`src/rtl/float_mon_pkg.sv`:
```
// Shared float field widths and class codes for the float classification monitor.
// Used by float_classify and float_class_monitor.
package float_mon_pkg;
    localparam int EXP_W = 8;
    localparam int MAN_W = 23;
    localparam logic [EXP_W-1:0] EXP_MAX = 8'd255;
    localparam int NUM_CLASSES = 6;

    typedef enum logic [2:0] {
        CLS_ZERO      = 3'd0,
        CLS_SUBNORMAL = 3'd1,
        CLS_NORMAL    = 3'd2,
        CLS_INF       = 3'd3,
        CLS_QNAN      = 3'd4,
        CLS_SNAN      = 3'd5
    } float_class_e;
endpackage

```
`src/rtl/float_classify.sv`:
```
// Purely combinational IEEE-754 single-precision classifier: class code and sign.
// Sign is ignored when choosing the class.
module float_classify
    import float_mon_pkg::*;
(
    input  logic [31:0] num_i,
    output logic [2:0]  class_o,
    output logic        sign_o
);
    logic [EXP_W-1:0] exp_w;
    logic [MAN_W-1:0] man_w;

    assign exp_w  = num_i[30:23];
    assign man_w  = num_i[22:0];
    assign sign_o = num_i[31];

    always_comb begin
        class_o = CLS_NORMAL;
        if (exp_w == '0) begin
            class_o = (man_w == '0) ? CLS_ZERO : CLS_SUBNORMAL;
        end else if (exp_w == EXP_MAX) begin
            if (man_w == '0)
                class_o = CLS_INF;
            else if (man_w[MAN_W-1])
                class_o = CLS_QNAN;
            else
                class_o = CLS_SNAN;
        end
    end
endmodule

```
`src/rtl/float_class_monitor.sv`:
```
// Two-stage float sample monitor: classifies samples, keeps saturating per-class counts.
// Optional FLOAT_MON_MAXMAG_EN tracks the largest finite magnitude seen on max_mag.
module float_class_monitor
    import float_mon_pkg::*;
#(
    parameter int CNT_W = 16
) (
    input  logic             clk,
    input  logic             rst,
    input  logic             in_valid,
    input  logic [31:0]      in_num,
    input  logic             clear,
    input  logic [2:0]       sel_class,
    output logic             out_valid,
    output logic [2:0]       out_class,
    output logic             out_sign,
    output logic [CNT_W-1:0] cnt_out,
    output logic [30:0]      max_mag
);
    localparam logic [CNT_W-1:0] CNT_ONE = 1;

    logic             s1_valid_q;
    logic [31:0]      s1_num_q;
    logic             out_valid_q;
    logic [2:0]       out_class_q, out_class_d;
    logic             out_sign_q, out_sign_d;
    logic [CNT_W-1:0] cnt_q [NUM_CLASSES];
    logic [CNT_W-1:0] cnt_d [NUM_CLASSES];
    logic [CNT_W-1:0] cnt_out_q, cnt_out_d;
    logic [2:0]       cls_w;
    logic             sign_w;

    float_classify u_classify (
        .num_i   (s1_num_q),
        .class_o (cls_w),
        .sign_o  (sign_w)
    );

    // Class/sign hold their last value while no sample completes stage 2.
    always_comb begin
        out_class_d = out_class_q;
        out_sign_d  = out_sign_q;
        if (s1_valid_q) begin
            out_class_d = cls_w;
            out_sign_d  = sign_w;
        end
    end

    // A sample completing on a clear edge is output but not counted.
    always_comb begin
        cnt_out_d = '0;
        for (int i = 0; i < NUM_CLASSES; i++) begin
            cnt_d[i] = cnt_q[i];
            if (clear)
                cnt_d[i] = '0;
            else if (s1_valid_q && cls_w == 3'(i) && cnt_q[i] != '1)
                cnt_d[i] = cnt_q[i] + CNT_ONE;
            if (sel_class == 3'(i))
                cnt_out_d = cnt_d[i];
        end
    end

    always_ff @(posedge clk) begin
        if (rst) begin
            s1_valid_q  <= 1'b0;
            s1_num_q    <= '0;
            out_valid_q <= 1'b0;
            out_class_q <= '0;
            out_sign_q  <= 1'b0;
            cnt_out_q   <= '0;
            for (int i = 0; i < NUM_CLASSES; i++)
                cnt_q[i] <= '0;
        end else begin
            s1_valid_q  <= in_valid;
            s1_num_q    <= in_num;
            out_valid_q <= s1_valid_q;
            out_class_q <= out_class_d;
            out_sign_q  <= out_sign_d;
            cnt_out_q   <= cnt_out_d;
            for (int i = 0; i < NUM_CLASSES; i++)
                cnt_q[i] <= cnt_d[i];
        end
    end

`ifdef FLOAT_MON_MAXMAG_EN
    logic [30:0] max_q, max_d;

    // Only finite classes (ZERO/SUBNORMAL/NORMAL) take part in the maximum.
    always_comb begin
        max_d = max_q;
        if (clear)
            max_d = '0;
        else if (s1_valid_q && cls_w <= CLS_NORMAL && s1_num_q[30:0] > max_q)
            max_d = s1_num_q[30:0];
    end

    always_ff @(posedge clk) begin
        if (rst)
            max_q <= '0;
        else
            max_q <= max_d;
    end

    assign max_mag = max_q;
`else
    assign max_mag = '0;
`endif

    assign out_valid = out_valid_q;
    assign out_class = out_class_q;
    assign out_sign  = out_sign_q;
    assign cnt_out   = cnt_out_q;
endmodule

```
`config.mk`:
```
export PLATFORM = asap7
export DESIGN_NAME = float_class_monitor
export DESIGN_NICKNAME = d
export VERILOG_FILES = /design/src/rtl/float_mon_pkg.sv /design/src/rtl/float_classify.sv /design/src/rtl/float_class_monitor.sv
export SDC_FILE = /design/constraint.sdc
export NUM_CORES = 1
export LEC_CHECK = 0
export ABC_AREA = 1
export BUFFER_PORTS_ARGS = -buffer_cell BUFx4_ASAP7_75t_R
export CAP_MARGIN = 20
export CORE_ASPECT_RATIO = 0.8
export CORE_UTILIZATION = 60
export CORNER = BC
export CTS_CLUSTER_DIAMETER = 50
export DETAILED_ROUTE_END_ITERATION = 8
export PLACE_DENSITY = 0.82
export SLEW_MARGIN = 20
export SYNTH_ARGS = -nofsm -noshare
export SYNTH_HDL_FRONTEND = slang
export SYNTH_SLANG_ARGS = --single-unit
```
`constraint.sdc`:
```
# times in ps, capacitances in fF
create_clock -name clk -period 590 [get_ports clk]
set_clock_uncertainty 5 [all_clocks]
set_input_delay 88.5 -clock clk [delete_from_list [all_inputs] [get_ports clk]]
set_output_delay 88.5 -clock clk [all_outputs]
set_load 10 [all_outputs]
```
Word level (Yosys, flattened, before mapping)
Memory sizes are Yosys's and may differ from the RTL's.
Cells that the tools add are included.

word-level totals
  register bits = 54
  memory bits (writable) = 96
  bits of input ports = 39
  output and inout port bits = 52
  memories kept = 1

cells by class
  add/sub/neg operators = 6
  eq/ne operators = 17
  mux-type cells = 32
  bitwise gates (word level) = 6
  reduce and logical (&&, ||, !) cells = 16

memories
  name   words  bits a word  rd ports  clocked after memory_dff  write ports  RTL line                   source
  cnt_q  6      16           6         0                         6            float_class_monitor.sv:27  logic [CNT_W-1:0] cnt_q [NUM_CLASSES];

operator list
  kind                     number
  $mux W16                 24
  $add A16 B1 Y16 const B  6
  $ne A16 B16 Y1 const B   6
  $logic_not A23 Y1        1
  $eq A3 B2 Y1 const B     4
  $eq A3 B3 Y1 const B     4
  $logic_and A1 B1 Y1      12
  $mux W3                  3
  $eq A8 B8 Y1 const B     1
  $logic_not A8 Y1         1
  $eq A3 B1 Y1 const B     2
  $logic_not A3 Y1         2
  $or A1 B1 Y1             6
  $mux W1                  5

Logic depth before layout (Yosys ltp)
Gate-level depths: netlist of the first run.

  depth after elaboration = 15
  depth in mapped cells = 16
  depth with buffers taken out = 15

Modules after synthesis
A second synthesis of the first run with hierarchy kept.

second synthesis, totals
  cells, all modules = 1,141
  area, all modules = 136.410 µm²

modules (own cells, without submodules)
  module               instances  cells an instance  area an instance (µm²)
  float_class_monitor  1          1,102              132.561
  float_classify       1          39                 3.849

Worst setup path before layout of the first run
Ideal clock, no wire load.

  kind = reg-to-reg
  start point = register s1_num_q[9]
  end point = register cnt_out_q[4], in the netlist cnt_out[4]
  arrival = 251.9 ps
  required time = 571.1 ps
  setup slack = 319.2 ps
  cell stages (with the launch flop) = 16
  path buffers = 0
  clock period less this slack = 270.8 ps
  path through = DFFHQNx1 NAND2x2 NOR2x2 NAND2x2 NOR2x2 AOI21x1 NOR3x2 NAND2x2 INVx6 NAND2x2 NOR2x2 NAND2x2 NAND2x2 NOR3x1 NOR2x1 AOI21x1

on the way
  longest elaborated chain between the ends = 15

ends and longest elaborated chain
  what                               RTL line                                    source
  start: declaration                 float_class_monitor.sv:23                   logic [31:0] s1_num_q;
  start signal: assignment           float_class_monitor.sv:75                   s1_num_q <= in_num;
  $logic_not A23 Y1 (*)              float_classify.sv:20, float_classify.sv:22
  $mux W3                            float_classify.sv:22                        if (man_w == '0)
  $mux W3                            float_classify.sv:21                        end else if (exp_w == EXP_MAX) begin
  $mux W3 (*)                        float_classify.sv:19                        if (exp_w == '0) begin
  $logic_not A3 Y1                   float_class_monitor.sv:56                   else if (s1_valid_q && cls_w == 3'(i) && cnt_q[i] != '1)
  $logic_and A1 B1 Y1 (2 in series)  float_class_monitor.sv:56
  $mux W16                           float_class_monitor.sv:56
  $mux W16                           float_class_monitor.sv:54                   if (clear)
  $mux W16 (5 in series)             float_class_monitor.sv:58                   if (sel_class == 3'(i))
  $mux W16 (*)                       float_class_monitor.sv:58
  end signal: assignment             float_class_monitor.sv:79                   cnt_out_q <= cnt_out_d;
  end: declaration                   float_class_monitor.sv:29                   logic [CNT_W-1:0] cnt_out_q, cnt_out_d;

Mark *: on every way between the ends. The rest lies on a longest branch, timed or not.
A chain may end at the register's enable or synchronous reset.

Worst setup path after layout of the first run
  start point = register s1_num_q[22]
  end point = register cnt_out_q[12], in the netlist cnt_out[12]

on the way
  longest elaborated chain between the ends = 15

ends and longest elaborated chain
  what                                                 RTL line
  $logic_not A23 Y1 / $mux W1 (equally long branches)  float_classify.sv:20, float_classify.sv:22, float_classify.sv:24
  $mux W3                                              float_classify.sv:22
  $mux W3                                              float_classify.sv:21
  $mux W3 (*)                                          float_classify.sv:19
  $logic_not A3 Y1                                     float_class_monitor.sv:56
  $logic_and A1 B1 Y1 (2 in series)                    float_class_monitor.sv:56
  $mux W16                                             float_class_monitor.sv:56
  $mux W16                                             float_class_monitor.sv:54
  $mux W16 (5 in series)                               float_class_monitor.sv:58
  $mux W16 (*)                                         float_class_monitor.sv:58

Marked as above.

==> results.cfg, run 1 <==
[worst_setup_path]
timing_worst_setup_path_type = flip-flop to flip-flop
arrival_ps = 365
path_cells = NAND2x1 -> NOR2x1 -> NAND2x1 -> INVx2 -> NAND2x1 -> AOI21x1 -> NAND2x1 -> NOR2x2 -> NAND2x1 -> NAND2x1 -> NOR2x1 -> AOI21x1 -> OAI21x1 -> NOR2x1 -> AOI21x1
slowest_delay_ps = 45
required_ps = 634
startpoint_type = flip-flop
end_kind = flip-flop
cp-startpoint = s1_num_q[22]
crit_fanout = 11
reg2reg_from = s1_num_q[22]
crit_path_frequent_cell = NAND2x1
worst_path_max_delay_cell = DFFHQNx1

[floorplanning]
die_height_um = 15.5
die-area_um2 = 293
core_area_um2 = 223
start_util_pct = 61.4
fp.dieW_um = 18.9
io_pins = 91
rows = 49

[power_and_ir_drop]
power_mw = 0.904
internal-power_mw = 0.642
worst_ir_drop_vdd_mv = 2.19
switchingPower_mw = 0.262
seq_power_share_pct = 43.3
comb_power_share_pct = 9.5
p_per_area_nw_per_um2 = 6020
p_leak_nw = 89.0
power.share.clock_pct = 47.1
p_sw_share_pct = 29.0

[finish]
drive_above_1_share_pct = 23.2
final_cell_mix = DFFHQNx1, NOR2x1, INVx1
layout_commonest_cell = DFFHQNx1
num_antenna_cells = 0
area_growth_pct = 9.69
nets = 1199

[clock_network]
htree_levels = 4
cts_root_buf = BUFx4
insertion_delay_ps = 66
cts.clk_slew.worst_paths_ps = 16
cts.path.max_buffers = 2
cts_buffers = 17
cts_tree = done
postCtsSetupBuffers = 0
cts_resized = 0
hold_buffers = 0
cts.sinks = 150

[timing]
fmax_mhz = 3120
rsz0062_at_grt = no
slew_headroom_pct = 54.2
finalCritPeriodShare_pct = 54.3
slew_viol_final = 0
tns_ps = 0
setup_viol = 0
final_hold_viol_count = 0
fin_crit_ps = 321
worst_slew_pin_slew_ps = 147

[synthesis]
yosysTopAreaCellShare_pct = 32.0
syn_avg_cell_area_um2 = 0.123
yosysUniqueCellTypes = 38
synthTopCellsByArea = DFFHQNx1, NOR2x1, NAND2x1
yosys.area.top_type = DFFHQNx1
ys_warn_count = 1
syn_area_um2 = 137
ys_seq_area_share_pct = 32.0
synth-seq-cells = 150
synth_cells = 1113

[placement]
dp_hpwl_um = 2140
portBuffers = 59
place_congestion = 0.592

[global_route]
grt_pass1_wl_um = 4320
grt_max_degree = 46
grtUsageTotal_pct = 11.7
grt_pass1_vias = 8368
gr-total-overflow = 0

[routing]
vias = 9215
drt_pre_antenna_iters = 3
routed_wl_um = 2770
route.antenna.remaining_nets = 0
wl_per_cell_um = 2.18
vias_per_cell = 7.25
drtIter0Drc = 194
drc = 0

[min_path]
min_from = out_sign
hp-class = flip-flop to flip-flop

[run_status]
status = completed

[flow_run]
maxCapViolCount = 0
## kinds of logic after synthesis
kind of cell    Yosys count  share of synthesized area (%)
buf+inv                 203                           8.42
simple gates            584                           44.2
flops                   150                           32.0
compound gates          160                           13.6
other cells               1                         0.0320
xor+xnor                 15                           1.76
## area by class of cell
class | count | area (µm²)
Inverter | 138 | 6.20
Clock inverter | 13 | 3.73
Fill cell | 1116 | 72.9
Tap cell | 98 | 2.86
Sequential cell | 150 | 43.7
Tie cell | 31 | 1.36
Timing Repair Buffer | 63 | 6.43
Multi-Input combinational cell | 759 | 81.5
Clock buffer | 19 | 4.24
## per-layer routing
layer | track usage (%) | vias up | wire length (µm)
M1 | - | 3601 | -
M2 | 29.8 | 4930 | 1140
M3 | 21.3 | 602 | 1240
M4 | 3.73 | 82 | 329
M5 | 2.56 | 0 | 64
M6 | 0 | 0 | 0
M7 | 0 | - | 0
## final timing paths
check | endpoint | slack [ps] | depth (start not counted)
hold / removal | out_sign | 31 | 1
setup / recovery | cnt_out[12] | 269 | 15
hold reg to reg | out_sign | 31 | 1
setup reg to reg | cnt_out[12] | 269 | 15
## Yosys cell counts (all sizes together)
master	number
TIELO	1
NOR2	160
DFFHQN	150
AOI211	14
OAI22	1
AO31	1
OAI21	49
OR3	3
NAND2	134
OA21	12
AND4	19
OR5	1
INV	138
OR4	10
XNOR2	1
AND5	1
NAND3	43
AOI21	52
OR2	1
XOR2	14
AO21	30
AND2	102
AND3	66
NOR3	44
BUF	65
OA211	1
## state kept, by name (all words and copies together), names as in the netlist
signal      flops
cnt_out        16
out_class       3
cnt_q          96
out_valid       1
s1_valid_q      1
out_sign        1
s1_num_q       32
## through the flow
step | hold slack [ps] | cell area, µm² | std cells | utilization, % | worst slack [ps]
6_report | 31.1 | 150 | 1271 | 67.3 | 269
3_3_place_gp | 30.4 | 142 | 1239 | 63.7 | 243
5_1_grt | 31.2 | 150 | 1271 | 67.3 | 259
2_1_floorplan | 29.5 | 138 | 1143 | - | 319
3_5_place_dp | 31.3 | 142 | 1239 | 63.7 | 244
4_1_cts | 31.4 | 150 | 1271 | 67.3 | 274
## worst max-delay path: cells and delay by family (launching register included)
family | cells | cell delay, ps
flops | 1 | 45
simple gates | 10 | 184
buf+inv | 1 | 15
compound gates | 4 | 46
## power groups by stage
| stage | Clock, mW | Combinational [mW] | Sequential (mW) |
|---|---|---|---|
| global placement | 0 | 0.0854 | 0.404 |
| finish | 0.426 | 0.0862 | 0.391 |
| floorplan | 0 | 0.0778 | 0.403 |
| detailed placement | 0 | 0.0857 | 0.404 |
| CTS | 0.426 | 0.0859 | 0.392 |
| global route | 0.439 | 0.0891 | 0.392 |
(Power assumes the default switching activity.)
==> run 2, diff against run 1 <==
clock period = 330 ps   (was 590 ps; I/O delays follow)
==> run 2 against run 1 <==
Against the previous run: design area is 0.97% higher; sequential share of layout area is 0.28 points lower; global-route usage hardly changed; final cell count is 3.3% higher; worst hold slack worse by 24 ps; power is 83% higher; count of clock-buffer cells in the layout is 6 higher; maximum frequency is 3.7% higher; worst setup slack worse by 250 ps; die area stayed put; sequential power is 79% higher; via count is 0.66% higher.
==> results.cfg, run 2 (synthesized netlist as in run 1, its figures left out) <==
[routing]
vias_per_cell = 7.06
wl_per_cell_um = 2.12
vias = 9276
route.antenna.remaining_nets = 0
drc = 0
drt_pre_antenna_iters = 4
routed_wl_um = 2780
drtIter0Drc = 101

[clock_network]
insertion_delay_ps = 65
cts.sinks = 150
cts_root_buf = BUFx4
htree_levels = 4
cts.path.max_buffers = 2
postCtsSetupBuffers = 0
cts_buffers = 17
cts_resized = 0
cts.clk_slew.worst_paths_ps = 15
cts_tree = done

[timing]
setup_viol = 0
rsz0062_at_grt = no
whs_ps = 7.00
worst_slew_pin_slew_ps = 110
slew_headroom_pct = 65.7
finalCritPeriodShare_pct = 93.6
fin_crit_ps = 309
slew_viol_final = 0
fmax_mhz = 3240
final_hold_viol_count = 0
tns_ps = 0
final.setup.worst_slack_ps = 21.0

[worst_setup_path]
crit_fanout = 11
reg2reg_from = s1_num_q[22]
required_ps = 375
end_kind = flip-flop
startpoint_type = flip-flop
cp-startpoint = s1_num_q[22]
timing_worst_setup_path_type = flip-flop to flip-flop
arrival_ps = 354

[floorplanning]
io_pins = 91
die-area_um2 = 293
die_height_um = 15.5
core_area_um2 = 223
rows = 49
start_util_pct = 61.4
fp.dieW_um = 18.9

[placement]
portBuffers = 59
placed_cells = 1249
place_congestion = 0.596
dp_hpwl_um = 2160
place_ws_ps = 33.3
place_area_um2 = 143

[min_path]
min_from = in_num[18]
hp-class = input port to flip-flop

[finish]
num-fill-cells = 1113
final_cell_mix = DFFHQNx1, NOR2x1, INVx1
layout_commonest_cell = DFFHQNx1
drive_above_1_share_pct = 25.8
fin_cells = 1313
post-route-util_pct = 68.0
num_antenna_cells = 0
largest_register_ffs = 96
largest-register = cnt_q
area_growth_pct = 10.8
final_area_um2 = 152
nets = 1242

[global_route]
grtUsageTotal_pct = 11.8
grt_pass1_vias = 8555
grt_pass1_wl_um = 4340
grt_max_degree = 42
gr-total-overflow = 0

[flow_run]
maxCapViolCount = 0

[power_and_ir_drop]
worst_ir_drop_vdd_mv = 4.03
p_leak_nw = 91.6
power_mw = 1.65
p_per_area_nw_per_um2 = 10900

[run_status]
status = completed
==> run 2: worst paths after layout <==
path,end,slack (ps),cells after the start
worst max-delay path,cnt_out[3],21,13
worst min-delay path,s1_num_q[18],7,3
worst max register to register,cnt_out[3],21,13
worst min register to register,out_sign,31,1
==> run 2: power breakdown <==
group	switching [mW]	internal (mW)	leakage, nW
Clock	0.290	0.494	5.84
Combinational	0.110	0.0551	61.1
Sequential	0.00805	0.692	24.6
==> run 2: cell type report <==
type | count | area [µm²] | share of cell area [%]
Tap cell | 98 | 2.86 | 1.89
Clock buffer | 25 | 5.61 | 3.71
Timing Repair Buffer | 106 | 9.71 | 6.41
Inverter | 138 | 6.20 | 4.09
Tie cell | 31 | 1.36 | 0.895
Multi-Input combinational cell | 759 | 81.5 | 53.8
Clock inverter | 6 | 0.539 | 0.356
Sequential cell | 150 | 43.7 | 28.9
==> run 2: worst max-delay path: stages, from the launching register on <==
cell	delay, ps
DFFHQNx1	45
NAND2x1	13
NOR2x1	11
NAND2x1	15
INVx2	15
NAND2x1	14
AOI21x1	18
NAND2x1	32
NOR2x2	34
NAND2x2	22
OAI21x1	13
AOI211x1	20
NOR3x1	18
AOI21x1	12
==> run 2: repair_timing <==
action / in CTS / in global routing
setup endpoints to repair: 0 / 0
hold buffers: 33 / 0
endpoints found under the hold margin: 33 / 0
==> run 2: layer usage <==
metal	up-vias	track usage (%)	share of wire, %	wire [µm]
M5	0	2.72	2.7	75
M4	87	3.69	12	327
M1	3686	-	-	-
M3	609	22.1	46	1270
M2	4894	28.9	40	1110
M6	0	0	0	0
M7	-	0	0	0
